$ cat src/rtl/i2c_pkg.sv
// i2c_pkg: types and constants shared by the I2C target receive and transmit sides.
//   ADDR_W / BYTE_W : address and byte widths on the bus
//   BIT_CNT_W       : width of the per-byte bit counter
//   i2c_state_t     : target protocol state encoding
package i2c_pkg;

   localparam int unsigned ADDR_W    = 7;
   localparam int unsigned BYTE_W    = 8;
   localparam int unsigned BIT_CNT_W = 3;

   // Counter value while the last bit of a byte is being clocked in
   localparam logic [BIT_CNT_W-1:0] LAST_BIT = BIT_CNT_W'(BYTE_W - 1);

   typedef enum logic [2:0] {
      ST_IDLE,
      ST_ADDR,
      ST_ADDR_ACK,
      ST_DATA,
      ST_DATA_ACK,
      ST_IGNORE
   } i2c_state_t;

endpackage

$ cat src/rtl/i2c_sync_edge.sv
// i2c_sync_edge: 2-FF synchronizer plus one history flop for one I2C line.
//   clk, rst : system clock, synchronous active-high reset (presets to bus idle = 1)
//   pin      : raw asynchronous pin level
//   level    : synchronized level
//   rise_c   : combinational strobe, synchronized level went 0 -> 1
//   fall_c   : combinational strobe, synchronized level went 1 -> 0
module i2c_sync_edge (
   input  logic clk,
   input  logic rst,
   input  logic pin,
   output logic level,
   output logic rise_c,
   output logic fall_c
);

   logic meta_q;
   logic sync_q;
   logic hist_q;

   // Synchronizer chain; preset high so an idle bus produces no edges out of reset
   always_ff @(posedge clk) begin
      if (rst) begin
         meta_q <= 1'b1;
         sync_q <= 1'b1;
         hist_q <= 1'b1;
      end else begin
         meta_q <= pin;
         sync_q <= meta_q;
         hist_q <= sync_q;
      end
   end

   assign level  = sync_q;
   assign rise_c = sync_q & ~hist_q;
   assign fall_c = ~sync_q & hist_q;

endmodule

$ cat src/rtl/i2c_target_rx.sv
// i2c_target_rx: receive-only I2C target. ACKs its write address and every
// following data byte; NACKs other addresses and all read requests.
//   clk, rst       : system clock, synchronous active-high reset
//   scl_in, sda_in : raw bus levels (asynchronous)
//   en             : allow ACK of a matching address (sampled at address decision)
//   sda_oe         : 1 pulls SDA low
//   data           : last received byte, held until the next byte completes
//   data_valid     : one-cycle strobe for a new byte on data
//   busy           : addressed, until STOP or repeated START
//   start_det      : one-cycle strobe on START
//   stop_det       : one-cycle strobe on STOP
module i2c_target_rx
   import i2c_pkg::*;
#(
   parameter logic [ADDR_W-1:0] DEV_ADDR = 7'h50
) (
   input  logic              clk,
   input  logic              rst,
   input  logic              scl_in,
   input  logic              sda_in,
   input  logic              en,
   output logic              sda_oe,
   output logic [BYTE_W-1:0] data,
   output logic              data_valid,
   output logic              busy,
   output logic              start_det,
   output logic              stop_det
);

   logic scl_lvl, scl_rise_c, scl_fall_c;
   logic sda_lvl, sda_rise_c, sda_fall_c;

   i2c_sync_edge u_scl_sync (
      .clk    (clk),
      .rst    (rst),
      .pin    (scl_in),
      .level  (scl_lvl),
      .rise_c (scl_rise_c),
      .fall_c (scl_fall_c)
   );

   i2c_sync_edge u_sda_sync (
      .clk    (clk),
      .rst    (rst),
      .pin    (sda_in),
      .level  (sda_lvl),
      .rise_c (sda_rise_c),
      .fall_c (sda_fall_c)
   );

   i2c_state_t            state, state_nxt;
   logic [BIT_CNT_W-1:0]  bit_cnt, bit_cnt_nxt;
   logic [BYTE_W-1:0]     shreg, shreg_nxt;
   logic                  sda_oe_nxt;
   logic [BYTE_W-1:0]     data_nxt;
   logic                  data_valid_nxt;
   logic                  busy_nxt;
   logic                  start_det_nxt;
   logic                  stop_det_nxt;

   logic                  start_c;
   logic                  stop_c;
   logic                  last_bit_c;
   logic [BYTE_W-1:0]     shifted_c;
   logic                  addr_match_c;

   // Bus conditions and the byte as it stands after the current SCL rise
   assign start_c      = sda_fall_c & scl_lvl;
   assign stop_c       = sda_rise_c & scl_lvl;
   assign last_bit_c   = (bit_cnt == LAST_BIT);
   assign shifted_c    = {shreg[BYTE_W-2:0], sda_lvl};
   assign addr_match_c = (shifted_c[BYTE_W-1:1] == DEV_ADDR) & ~shifted_c[0] & en;

   // State and output registers
   always_ff @(posedge clk) begin
      if (rst) begin
         state      <= ST_IDLE;
         bit_cnt    <= '0;
         shreg      <= '0;
         sda_oe     <= 1'b0;
         data       <= '0;
         data_valid <= 1'b0;
         busy       <= 1'b0;
         start_det  <= 1'b0;
         stop_det   <= 1'b0;
      end else begin
         state      <= state_nxt;
         bit_cnt    <= bit_cnt_nxt;
         shreg      <= shreg_nxt;
         sda_oe     <= sda_oe_nxt;
         data       <= data_nxt;
         data_valid <= data_valid_nxt;
         busy       <= busy_nxt;
         start_det  <= start_det_nxt;
         stop_det   <= stop_det_nxt;
      end
   end

   // Next state; bus conditions override bit edges seen in the same cycle
   always_comb begin
      state_nxt = state;
      if (stop_c) begin
         state_nxt = ST_IDLE;
      end else if (start_c) begin
         state_nxt = ST_ADDR;
      end else begin
         case (state)
            ST_ADDR: begin
               if (scl_rise_c && last_bit_c)
                  state_nxt = addr_match_c ? ST_ADDR_ACK : ST_IGNORE;
            end
            ST_DATA: begin
               if (scl_rise_c && last_bit_c)
                  state_nxt = ST_DATA_ACK;
            end
            // sda_oe already high means this fall ends the ACK clock
            ST_ADDR_ACK, ST_DATA_ACK: begin
               if (scl_fall_c && sda_oe)
                  state_nxt = ST_DATA;
            end
            default: ;
         endcase
      end
   end

   // Next values of the datapath and registered outputs
   always_comb begin
      bit_cnt_nxt    = bit_cnt;
      shreg_nxt      = shreg;
      sda_oe_nxt     = sda_oe;
      data_nxt       = data;
      data_valid_nxt = 1'b0;
      busy_nxt       = busy;
      start_det_nxt  = start_c;
      stop_det_nxt   = stop_c;

      if (stop_c || start_c) begin
         sda_oe_nxt  = 1'b0;
         busy_nxt    = 1'b0;
         bit_cnt_nxt = '0;
      end else begin
         case (state)
            ST_ADDR, ST_DATA: begin
               if (scl_rise_c) begin
                  shreg_nxt   = shifted_c;
                  bit_cnt_nxt = bit_cnt + BIT_CNT_W'(1);
                  if (last_bit_c && (state == ST_ADDR) && addr_match_c)
                     busy_nxt = 1'b1;
                  if (last_bit_c && (state == ST_DATA)) begin
                     data_nxt       = shifted_c;
                     data_valid_nxt = 1'b1;
                  end
               end
            end
            // First fall drives the ACK, second fall releases it
            ST_ADDR_ACK, ST_DATA_ACK: begin
               if (scl_fall_c)
                  sda_oe_nxt = ~sda_oe;
            end
            default: ;
         endcase
      end
   end

endmodule

$ cat config.mk
export PLATFORM = ihp-sg13g2
export DESIGN_NAME = i2c_target_rx
export DESIGN_NICKNAME = d
export VERILOG_FILES = /design/src/rtl/i2c_pkg.sv /design/src/rtl/i2c_sync_edge.sv /design/src/rtl/i2c_target_rx.sv
export SDC_FILE = /design/constraint.sdc
export NUM_CORES = 1
export LEC_CHECK = 0
export BUFFER_PORTS_ARGS = -buffer_cell sg13g2_buf_2
export CORE_MARGIN = 20
export CORE_UTILIZATION = 58
export CTS_BUF_LIST = sg13g2_buf_4
export DETAILED_ROUTE_END_ITERATION = 10
export GPL_TIMING_DRIVEN = 0
export PLACE_DENSITY = 0.78
export RECOVER_POWER = 25
export REMOVE_ABC_BUFFERS = 1
export SLEW_MARGIN = 20
export SYNTH_ARGS = -nofsm -noshare
export SYNTH_HDL_FRONTEND = slang
export SYNTH_SLANG_ARGS = --single-unit
$ cat constraint.sdc
create_clock -name clk -period 1.3 [get_ports clk]
set_input_delay 0 -clock clk [delete_from_list [all_inputs] [get_ports clk]]
set_output_delay 0 -clock clk [all_outputs]
set_load 0.01 [all_outputs]
==> out/metrics.cfg, run 1 <==
[run_status]
status = completed

[floorplan]
die-area_um2 = 11500
fp.dieW_um = 107
io-pin-count = 18
start_util = 0.613
core_um2 = 4290
row_count = 17
fp.dieH_um = 107
tap_cells = 0

[critical_path]
startpoint_type = register
worstPathArrival_ps = 1280
worst_path_max_delay_cell = and4_2
crit_chain = nand2b_2, nor3_2, buf_2, and4_2, buf_4, nand2b_1, a21oi_1
crit_required_ps = 1390
crit_family = simple AND/OR/NAND/NOR gates
path_buf_inv = 2
crit_path_max_fanout = 8
path_class = reg2reg
worstSetupEndpointType = register
max_stage_delay_ps = 220

[global_routing]
grt_pass1_vias = 1122
grt_pass1_wl_mm = 6.40
overflow = 0
grt_usage = 0.0528
grt_max_degree = 9
grt_antenna_before_repair = 0

[sta]
final_hold_viol_count = 0
grt_setup_unrepaired = no
period_needed_ps = 1190
fin_skew_ps = 5.84
drv_fanout = 0
final_max_slew_viol_count = 0
fin_crit_sh = 0.917
max_freq_mhz = 839
worst_pin_slew_ps = 356
slew-limit-headroom = 0.858
whs_ps = 115
setup_viol = 0

[flow_run]
drv_cap = 0

[synth]
syn-cell-area_um2 = 2630
synth_top_area_frac = 0.597
ys_warn_count = 1
synthCells = 147
yosysUniqueCellTypes = 26
syn_area_per_cell_um2 = 17.9
ys_seq_area_frac = 0.597
ys_ff_latch = 32
synthTopCellsByArea = dfrbpq_1, nand2b_1, a21oi_1
synth_top_area_cell = dfrbpq_1

[placed_design]
hpwl_mm = 2.81
placed_cells = 196
gp_congestion = 0.473
portBuffers = 17
place_area_um2 = 2990

[layout]
fin_util = 0.744
final_nets = 217
layout-drive-gt1-share = 0.143
area_growth_pct = 21.4
insertedDiodeCount = 0
fin_cells = 210
fin_area_um2 = 3190

[route]
drc = 0
dr_wl_metal4_um = 57
dr.pass1.iters = 4
wl_metal2_mm = 2.11
first_iter_violations = 64
vias = 1074
wl_per_cell_um = 17.9
routed_via_density = 5.11
route.metal3.wl_mm = 1.60
antenna_left = 0
routed_wl_mm = 3.76

[clocking]
clock_path_buffers = 2
clk_pin_slew_ps = 40
numCtsBuffers = 9
cts-root-buf = buf_4
cts_sinks = 32
cts_tree = done
clk_latency_ps = 220
cts-htree-levels = 3

[power]
ir_drop_mv = 4.98
leakage_nw = 82.7
power_density_nw_per_um2 = 576

[worst_hold_path]
min_path_type = in2reg

[per-stage QoR]
| step | total power, mW | TNS (ps) | worst slack, ps |
|---|---|---|---|
| detailed placement | 1.38 | -110 | -22.5 |
| CTS | 1.85 | 0 | 10.3 |
| floorplan | 1.36 | 0 | 60.5 |
| finish | 1.84 | 0 | 107 |
| global route | 1.91 | 0 | 12.9 |
| global placement | 1.38 | -1440 | -168 |
[path summary, 6_finish.rpt]
| path | from | endpoint | slack (ps) | cells past startpoint |
|---|---|---|---|---|
| worst min-delay path | rst | u_scl_sync.hist_q | 110 | 3 |
| worst min register to register | u_scl_sync.meta_q | u_scl_sync.level | 290 | 1 |
| worst max-delay path | state[2] | data[7] | 110 | 7 |
| worst max register to register | state[2] | data[7] | 110 | 7 |
[cells in the final DEF, fill, tap and decap left out]
master / Yosys / routed
dfrbpq_2: 0 / 3
and2_1: 3 / 3
buf_4: 1 / 11
dfrbpq_1: 32 / 29
buf_2: 0 / 13
buf_1: 5 / 13
nand2b_2: 1 / 1
nand4_1: 1 / 1
a21o_1: 1 / 1
dlygate4sd3_1: 0 / 2
nor4_1: 5 / 5
nand2_1: 16 / 16
nor2b_1: 2 / 2
nor3_1: 4 / 4
and4_2: 0 / 1
or2_1: 8 / 8
nand3_1: 2 / 2
inv_1: 6 / 6
xor2_1: 2 / 2
o21ai_1: 1 / 1
nor3_2: 1 / 1
nand2b_1: 19 / 19
tiehi: 1 / 32
nand3b_1: 2 / 2
a221oi_1: 1 / 1
nor2_1: 11 / 11
xnor2_1: 4 / 4
a21oi_1: 16 / 16
[sequential cells by signal, indices dropped and copies added, names as in the netlist]
signal and count:
stop_det 1, u_scl_sync.level 1, start_det 1, u_sda_sync.meta_q 1
state 3, u_sda_sync.hist_q 1, u_scl_sync.meta_q 1, data 8
bit_cnt 3, u_sda_sync.level 1, data_valid 1, sda_oe 1
u_scl_sync.hist_q 1, busy 1, shreg 7
[cells by family (layout without fill, tap and decap cells)]
| kind of cell | after synthesis | after routing | synth area share |
|---|---|---|---|
| compound gates | 19 | 19 | 0.0691 |
| other cells | 1 | 32 | 0.00276 |
| xor+xnor | 6 | 6 | 0.0331 |
| flops | 32 | 32 | 0.597 |
| buf+inv | 13 | 45 | 0.0407 |
| simple gates | 76 | 76 | 0.258 |
[tightest hold or removal path, stage by stage]
cell and delay (ps):
buf_2 50, buf_1 110, or2_1 120
[cell usage after synthesis, drive strengths merged]
| library cell | n |
|---|---|
| and2 | 3 |
| o21ai | 1 |
| nand3b | 2 |
| nand2 | 16 |
| xor2 | 2 |
| buf | 7 |
| and4 | 1 |
| nor4 | 5 |
| nand4 | 1 |
| xnor2 | 4 |
| inv | 6 |
| a21o | 1 |
| a221oi | 1 |
| or2 | 8 |
| a21oi | 16 |
| dfrbpq | 32 |
| nor2 | 11 |
| nor3 | 5 |
| nor2b | 2 |
| nand3 | 2 |
| nand2b | 20 |
| tiehi | 1 |
[area by class of cell]
cell class              count  area, um^2
multi-input cells         101         947
fillers                   191        1100
clock buffers               9         131
flip-flops and latches     32        1570
inverters                   6        32.7
tie cells                  32         232
repair buffers             30         274
[power breakdown]
part,internal (mW),switching (mW),total (mW)
combinational,0.0170,0.0280,0.0451
sequential,1.32,0.00481,1.33
clock,0.252,0.212,0.464
total,1.59,0.245,1.84
[what timing repair did]
| action | 4_1_cts | 5_1_grt |
|---|---|---|
| hold endpoints to repair | 2 | 0 |
| resized for setup | 2 | 7 |
| hold buffers | 2 | 0 |
| setup buffers | 0 | 3 |
| gates cloned | 0 | 0 |
| setup endpoints to repair | 9 | 9 |
[layer usage]
metal / share of wire / global-route usage / vias up
Metal5: 0 / 0 / -
Metal4: 0.015 / 0 / 0
Metal3: 0.42 / 0.0810 / 9
Metal2: 0.56 / 0.138 / 466
Metal1: - / - / 599
No activity file was read; power rests on OpenSTA's default activity.
==> inputs of run 2 (changes only) <==
--- a/config.mk
+++ b/config.mk
@@ -5,6 +5,7 @@
 export SDC_FILE = /design/constraint.sdc
 export NUM_CORES = 1
 export LEC_CHECK = 0
+export ABC_AREA = 1
 export BUFFER_PORTS_ARGS = -buffer_cell sg13g2_buf_2
 export CORE_MARGIN = 20
 export CORE_UTILIZATION = 58
==> run 2 against run 1 <==
- clock power is 0.9% lower
- synthesized area shrank 0.62%
- utilization down 0.47 points
- critical path type unchanged
- first-iteration DRC count is 1.6% higher
- worst hold slack worse by 3.6 ps
- synthesized cell count rose by 6.8%
==> out/metrics.cfg, run 2 <==
[sta]
final_max_slew_viol_count = 0  ; unchanged
period_needed_ps = 1190  ; -3.15 ps
drv_fanout = 0  ; unchanged
fin_ws_ps = 111  ; +3.15 ps
setup_viol = 0  ; unchanged
max_freq_mhz = 841  ; +0.26%
slew-limit-headroom = 0.893  ; +0.0349
worst_pin_slew_ps = 269  ; -87.4 ps
fin_skew_ps = 3.71  ; -2.13 ps
whs_ps = 111  ; -3.60 ps
final_hold_viol_count = 0  ; unchanged
fin_crit_sh = 0.915  ; -0.00242
tns_ps = 0  ; unchanged

[critical_path]
crit_path_max_fanout = 8  ; unchanged
max_stage_delay_ps = 230  ; about the same
crit_top_cell = nand2_2
worstSetupEndpointType = register
worst_path_max_delay_cell = dfrbpq_1
startpoint_type = register
crit_required_ps = 1380  ; about the same
crit_chain = inv_4, nand3_1, nand2_2, nor2_2, nand2_2, buf_1, buf_4, o21ai_1, a21oi_1
worstPathArrival_ps = 1270  ; about the same
path_class = reg2reg

[synth]
ys_seq_area_frac = 0.600  ; +0.00373
synth_most_common_cell = dfrbpq_1
synth_ff_type = dfrbpq_1
syn_area_per_cell_um2 = 16.6  ; -7.0%
ys_ff_latch = 32  ; unchanged
synthTopCellsByArea = dfrbpq_1, a21oi_1, o21ai_1
synth_top_area_cell = dfrbpq_1
ys_top_cells_by_count = dfrbpq_1, inv_1, a21oi_1
synth_top_area_frac = 0.600  ; +0.00373
synthCells = 157  ; +6.8%
syn-cell-area_um2 = 2610  ; -0.62%
ys_warn_count = 1  ; unchanged
yosysUniqueCellTypes = 23  ; -12%

[clocking]
cts-htree-levels = 3  ; unchanged
clk_pin_slew_ps = 40  ; about the same
cts_sinks = 32  ; unchanged
clk_latency_ps = 210  ; about the same
numCtsBuffers = 9  ; unchanged
cts-root-buf = buf_4
clock_path_buffers = 2  ; unchanged
cts_tree = done

[floorplan]
fp.dieH_um = 107  ; -0.20%
start_util = 0.609  ; -0.00381
die-area_um2 = 11500  ; -0.39%
fp.dieW_um = 107  ; -0.20%
io-pin-count = 18  ; unchanged
row_count = 17  ; unchanged
tap_cells = 0  ; unchanged
core_um2 = 4290  ; unchanged

[global_routing]
grt_pass1_vias = 1143  ; +1.9%
overflow = 0  ; unchanged
grt_antenna_before_repair = 0  ; unchanged
grt_pass1_wl_mm = 6.34  ; -1.0%
grt_max_degree = 9  ; unchanged
grt_usage = 0.0528  ; about the same

[layout]
top_regs = data: 8 flops, shreg: 7 flops
layout-drive-gt1-share = 0.117  ; -0.0257
largest_reg_flops = 8  ; unchanged
regMostFlops = data
insertedDiodeCount = 0  ; unchanged
fin_area_um2 = 3170  ; -0.63%
area_growth_pct = 21.4  ; about the same
layout_common_cells = dfrbpq_1, tiehi, inv_1, a21oi_1, buf_1
final_nets = 229  ; +5.5%

[route]
dr.pass1.iters = 4  ; unchanged
antenna_left = 0  ; unchanged
vias = 1153  ; +7.4%
drc = 0  ; unchanged
routed_via_density = 5.19  ; +1.6%
first_iter_violations = 65  ; +1.6%
wl_per_cell_um = 17.2  ; -4.0%
routed_wl_mm = 3.82  ; +1.4%

[run_status]
status = completed

[power]
ir_drop_mv = 4.14  ; -17%
power_density_nw_per_um2 = 581  ; +0.90%
leakage_nw = 84.3  ; +1.9%
total_power_mw = 1.84  ; +0.27%

[placed_design]
place_area_um2 = 2990  ; -0.12%
gp_congestion = 0.484  ; +2.4%
portBuffers = 17  ; unchanged
preCtsSetupSlack_ps = 64.5  ; +87.1 ps
hpwl_mm = 2.92  ; +4.0%

[worst_hold_path]
min_path_type = in2reg

[flow_run]
drv_cap = 0  ; unchanged

-- run 2: changes by cell type in the layout (fill, tap and decap cells not counted), sizes merged, moves of 8 or more --
cell / change
nand2b: -14
or2: -8
o21ai: +16
inv: +23
-- run 2: final timing paths --
check | endpoint | cells past startpoint | startpoint | slack, ps
worst max-delay path | data[3] | 9 | u_sda_sync.level | 110
worst min-delay path | busy | 5 | en | 110
worst max register to register | data[3] | 9 | u_sda_sync.level | 110
worst min register to register | u_sda_sync.level | 1 | u_sda_sync.meta_q | 270
-- run 2: repair_timing --
action | in CTS | in global routing
endpoints found under the setup margin | 0 | 6
gates resized for setup | 0 | 3
setup buffers | 0 | 2
hold buffers | 3 | 0
hold endpoints to repair | 5 | 0
-- run 2: layout make-up --
cell class / instances / area [um^2]
clock buffer: 9 / 131
fill: 201 / 1120
inverter: 29 / 165
multi-input combinational: 91 / 816
tie: 32 / 232
timing repair buffer: 29 / 258
sequential: 32 / 1570
-- run 2: where the power goes --
part / switching [mW] / internal (mW)
Sequential: 0.00474 / 1.32
Combinational: 0.0348 / 0.0197
Clock: 0.207 / 0.252
Total: 0.247 / 1.60
-- run 2: logic make-up (layout without fill, tap and decap cells) --
family | Yosys count | in the layout | synth area share
AOI/OAI and AO/OA | 37 | 37 | 0.129
xor gates and xnor gates | 1 | 1 | 0.00556
buffers and inverters | 33 | 67 | 0.0841
DFF | 32 | 32 | 0.600
other | 1 | 32 | 0.00278
and+or+nand+nor | 53 | 53 | 0.179
-- run 2: critical path, delay by kind of cell (launching register included) --
family                 cells  cell delay [ps]
AOI/OAI and AO/OA          2              150
buffers and inverters      3              350
DFF                        1              230
and+or+nand+nor            4              310
-- run 2: layer usage --
metal	global-route usage	wire, um	part of all wire	vias up
Metal5	0	0	0	-
Metal3	0.0774	1650	0.43	38
Metal1	-	-	-	626
Metal4	0	167	0.044	0
Metal2	0.142	2000	0.52	489
-- run 2: through the flow --
step	util	std cells
after floorplan	-	184
after global placement	0.685	201
after detailed placement	0.697	208
after CTS	0.738	220
after global routing	0.739	222
final	0.739	222
==> inputs of run 3 (changes only) <==
--- a/config.mk
+++ b/config.mk
@@ -8,14 +8,15 @@
 export ABC_AREA = 1
 export BUFFER_PORTS_ARGS = -buffer_cell sg13g2_buf_2
 export CORE_MARGIN = 20
-export CORE_UTILIZATION = 58
+export CORE_UTILIZATION = 59
 export CTS_BUF_LIST = sg13g2_buf_4
 export DETAILED_ROUTE_END_ITERATION = 10
 export GPL_TIMING_DRIVEN = 0
-export PLACE_DENSITY = 0.78
+export PLACE_DENSITY = 0.79
 export RECOVER_POWER = 25
 export REMOVE_ABC_BUFFERS = 1
 export SLEW_MARGIN = 20
 export SYNTH_ARGS = -nofsm -noshare
 export SYNTH_HDL_FRONTEND = slang
+export SYNTH_HIERARCHICAL = 1
 export SYNTH_SLANG_ARGS = --single-unit
==> constraint.sdc (replaced) <==
create_clock -name clk -period 1.3 [get_ports clk]
set_input_delay 0 -clock clk [delete_from_list [all_inputs] [get_ports clk]]
set_output_delay 0 -clock clk [all_outputs]
set_load 0.05 [all_outputs]
==> run 3 against run 2 <==
- synthesized cell count is 7.0% higher
- count of clock-buffer cells in the layout is the same
- first-iteration DRC count increased by 23%
- worst hold slack better by 64 ps
- sequential share of layout area is 1.5 points lower
- sequential power hardly changed
- clock skew up 1.6 ps
- critical path type unchanged
- critical endpoint is now data[1]
- largest power group unchanged
==> out/metrics.cfg, run 3 <==
[route]
routed_via_density = 4.99  ; -4.0%
wl_per_cell_um = 17.3  ; +0.50%
antenna_left = 0  ; unchanged
vias = 1142  ; -0.95%
route.metal3.wl_mm = 1.62  ; -1.6%
dr_wl_metal4_um = 137  ; -18%
routed_wl_mm = 3.96  ; +3.7%
wl_metal2_mm = 2.20  ; +9.8%
drc = 0  ; unchanged
first_iter_violations = 80  ; +23%
dr.pass1.iters = 4  ; unchanged

[critical_path]
reg2reg_depth = 9  ; unchanged
crit_required_ps = 1390  ; about the same
r2r_setup_slack_ps = 150  ; +30 ps
startpoint_type = register
path_class = reg2reg
rr_endpoint = data[1]
worstSetupEndpointType = register
endpoint = data[1]
worstSetupStartpoint = u_sda_sync/level
worstPathArrival_ps = 1240  ; -30 ps
crit_path_max_fanout = 8  ; unchanged
timing.rr.start = u_sda_sync/level

[power]
combPwrFrac = 0.033  ; +0.003
pwr-share-seq = 0.718  ; -0.003
p_int_mw = 1.60  ; about the same
swShare = 0.138  ; +0.00385
leakage_nw = 82.1  ; -2.6%
power_density_nw_per_um2 = 567  ; -2.5%
p_sw_mw = 0.255  ; +3.4%
power_frac_clock = 0.249  ; about the same
ir_drop_mv = 4.77  ; +15%

[synth]
synthCells = 168  ; +7.0%
syn-cell-area_um2 = 2740  ; +4.9%
synthTopCellsByArea = dfrbpq_1, a21oi_1, inv_1
synth_most_common_cell = dfrbpq_1
synth_top_area_frac = 0.573  ; -0.0279
synth_ff_type = dfrbpq_1
syn_area_per_cell_um2 = 16.3  ; -2.0%
yosysUniqueCellTypes = 25  ; +8.7%
synth_top_area_cell = dfrbpq_1
ys_ff_latch = 32  ; unchanged
ys_seq_area_frac = 0.573  ; -0.0279
ys_warn_count = 5  ; +4
ys_top_cells_by_count = dfrbpq_1, inv_1, a21oi_1

[floorplan]
row_count = 17  ; unchanged
fp.dieH_um = 108  ; +0.96%
fp.dieW_um = 108  ; +0.96%
tap_cells = 0  ; unchanged
io-pin-count = 18  ; unchanged
die-area_um2 = 11700  ; +1.9%
core_um2 = 4350  ; +1.4%
start_util = 0.630  ; +0.0206

[placed_design]
hpwl_mm = 3.16  ; +8.3%
preCtsSetupSlack_ps = 30.8  ; -33.7 ps
gp_congestion = 0.506  ; +4.5%
portBuffers = 17  ; unchanged

[clocking]
cts_tree = done
clk_latency_ps = 210  ; about the same
cts_sinks = 32  ; unchanged
post-cts-setup-buffer-count = 0  ; unchanged
clock_path_buffers = 2  ; unchanged
cts-root-buf = buf_4
cts-htree-levels = 3  ; unchanged
numCtsBuffers = 9  ; unchanged
clk_pin_slew_ps = 40  ; about the same

[layout]
largest_reg_flops = 8  ; unchanged
top_regs = data: 8 flops, shreg: 7 flops
regMostFlops = data
fin_util = 0.752  ; +0.0125
layout-drive-gt1-share = 0.214  ; +0.0969
area_growth_pct = 19.4
insertedDiodeCount = 0  ; unchanged
final_nets = 236  ; +3.1%
layout_common_cells = inv_1, dfrbpq_1, tiehi, a21oi_1, o21ai_1

[sta]
slew-limit-headroom = 0.910  ; +0.0170
grt_setup_unrepaired = no
worst_pin_slew_ps = 226  ; -42.7 ps
tns_ps = 0  ; unchanged
fin_crit_sh = 0.888  ; -0.0266
drv_fanout = 0  ; unchanged
fin_skew_ps = 5.32  ; +1.61 ps
setup_viol = 0  ; unchanged
final_hold_viol_count = 0  ; unchanged
period_needed_ps = 1150  ; -34.5 ps
max_freq_mhz = 866  ; +3.0%
fin_ws_ps = 145  ; +34.5 ps
final_max_slew_viol_count = 0  ; unchanged

[global_routing]
overflow = 0  ; unchanged
grt_usage = 0.0513  ; -0.00147
grt_pass1_wl_mm = 6.62  ; +4.5%
grt_antenna_before_repair = 0  ; unchanged
grt_max_degree = 9  ; unchanged
grt_pass1_vias = 1166  ; +2.0%

[run_status]
status = completed

[flow_run]
drv_cap = 0  ; unchanged

[worst_hold_path]
min_path_type = in2reg

## run 3: cell count changes after synthesis, moves of 2 or more
cell	before	now
nand2_2	3	12
nand2b_1	6	1
inv_4	1	5
nand2_1	15	11
inv_1	27	30
inv_2	1	4
nand3_1	5	3
nor2_2	3	5
tiehi	1	3
## run 3: cell type report
type / instances / area, um^2
Sequential cell: 32 / 1570
Fill cell: 205 / 1080
Multi-Input combinational cell: 91 / 856
Timing Repair Buffer: 26 / 247
Inverter: 39 / 236
Tie cell: 32 / 232
Clock buffer: 9 / 131
## run 3: metrics by stage
step / power, mW / hold WS [ps] / cells / area, um^2
after global placement: 1.40 / 161 / 211 / 3060
after detailed placement: 1.40 / 168 / 217 / 3100
after CTS: 1.87 / 170 / 229 / 3280
after global routing: 1.92 / 216 / 229 / 3270
final: 1.85 / 175 / 229 / 3270
after floorplan: 1.38 / 55.9 / 194 / 2900
## run 3: metal layers
| layer | vias to the layer above | track usage | part of all wire |
|---|---|---|---|
| Metal1 | 636 | - | - |
| Metal2 | 478 | 0.133 | 0.56 |
| Metal3 | 28 | 0.0792 | 0.41 |
| Metal4 | 0 | 0 | 0.035 |
| Metal5 | - | 0 | 0 |
## run 3: what timing repair did
action,CTS,global route
endpoints found under the hold margin,4,0
resized for setup,0,3
hold buffers,3,0
setup endpoints to repair,0,4
## run 3: power groups by stage
stage | clock network, mW | logic, mW | registers (mW)
after detailed placement | 0 | 0.0565 | 1.34
final | 0.461 | 0.0618 | 1.33
after CTS | 0.481 | 0.0620 | 1.33
after floorplan | 0 | 0.0391 | 1.34
after global routing | 0.515 | 0.0710 | 1.33
after global placement | 0 | 0.0528 | 1.34
## run 3: how the worst min path moves through the flow
stage / endpoint / slack (ps) / cells past startpoint / from
after global routing: busy / 220 / 6 / en
final: busy / 180 / 6 / en
after global placement: u_scl_sync/meta_q / 160 / 3 / scl_in
after CTS: busy / 170 / 6 / en
after detailed placement: u_sda_sync/meta_q / 170 / 3 / sda_in
after floorplan: start_det / 60 / 1 / rst
## run 3: kinds of logic after synthesis
kind of cell / synth area share
buf+inv: 0.107
xor+xnor: 0.00530
compound gates: 0.119
other cells: 0.00795
simple gates: 0.188
flops: 0.573
## run 3: worst max-delay path: stages (launching register included)
cell,delay [ps]
dfrbpq_1,250
inv_4,50
nor2_2,40
nand2_1,100
and3_1,140
nand2_2,50
buf_2,120
buf_4,130
o21ai_1,60
a21oi_1,80
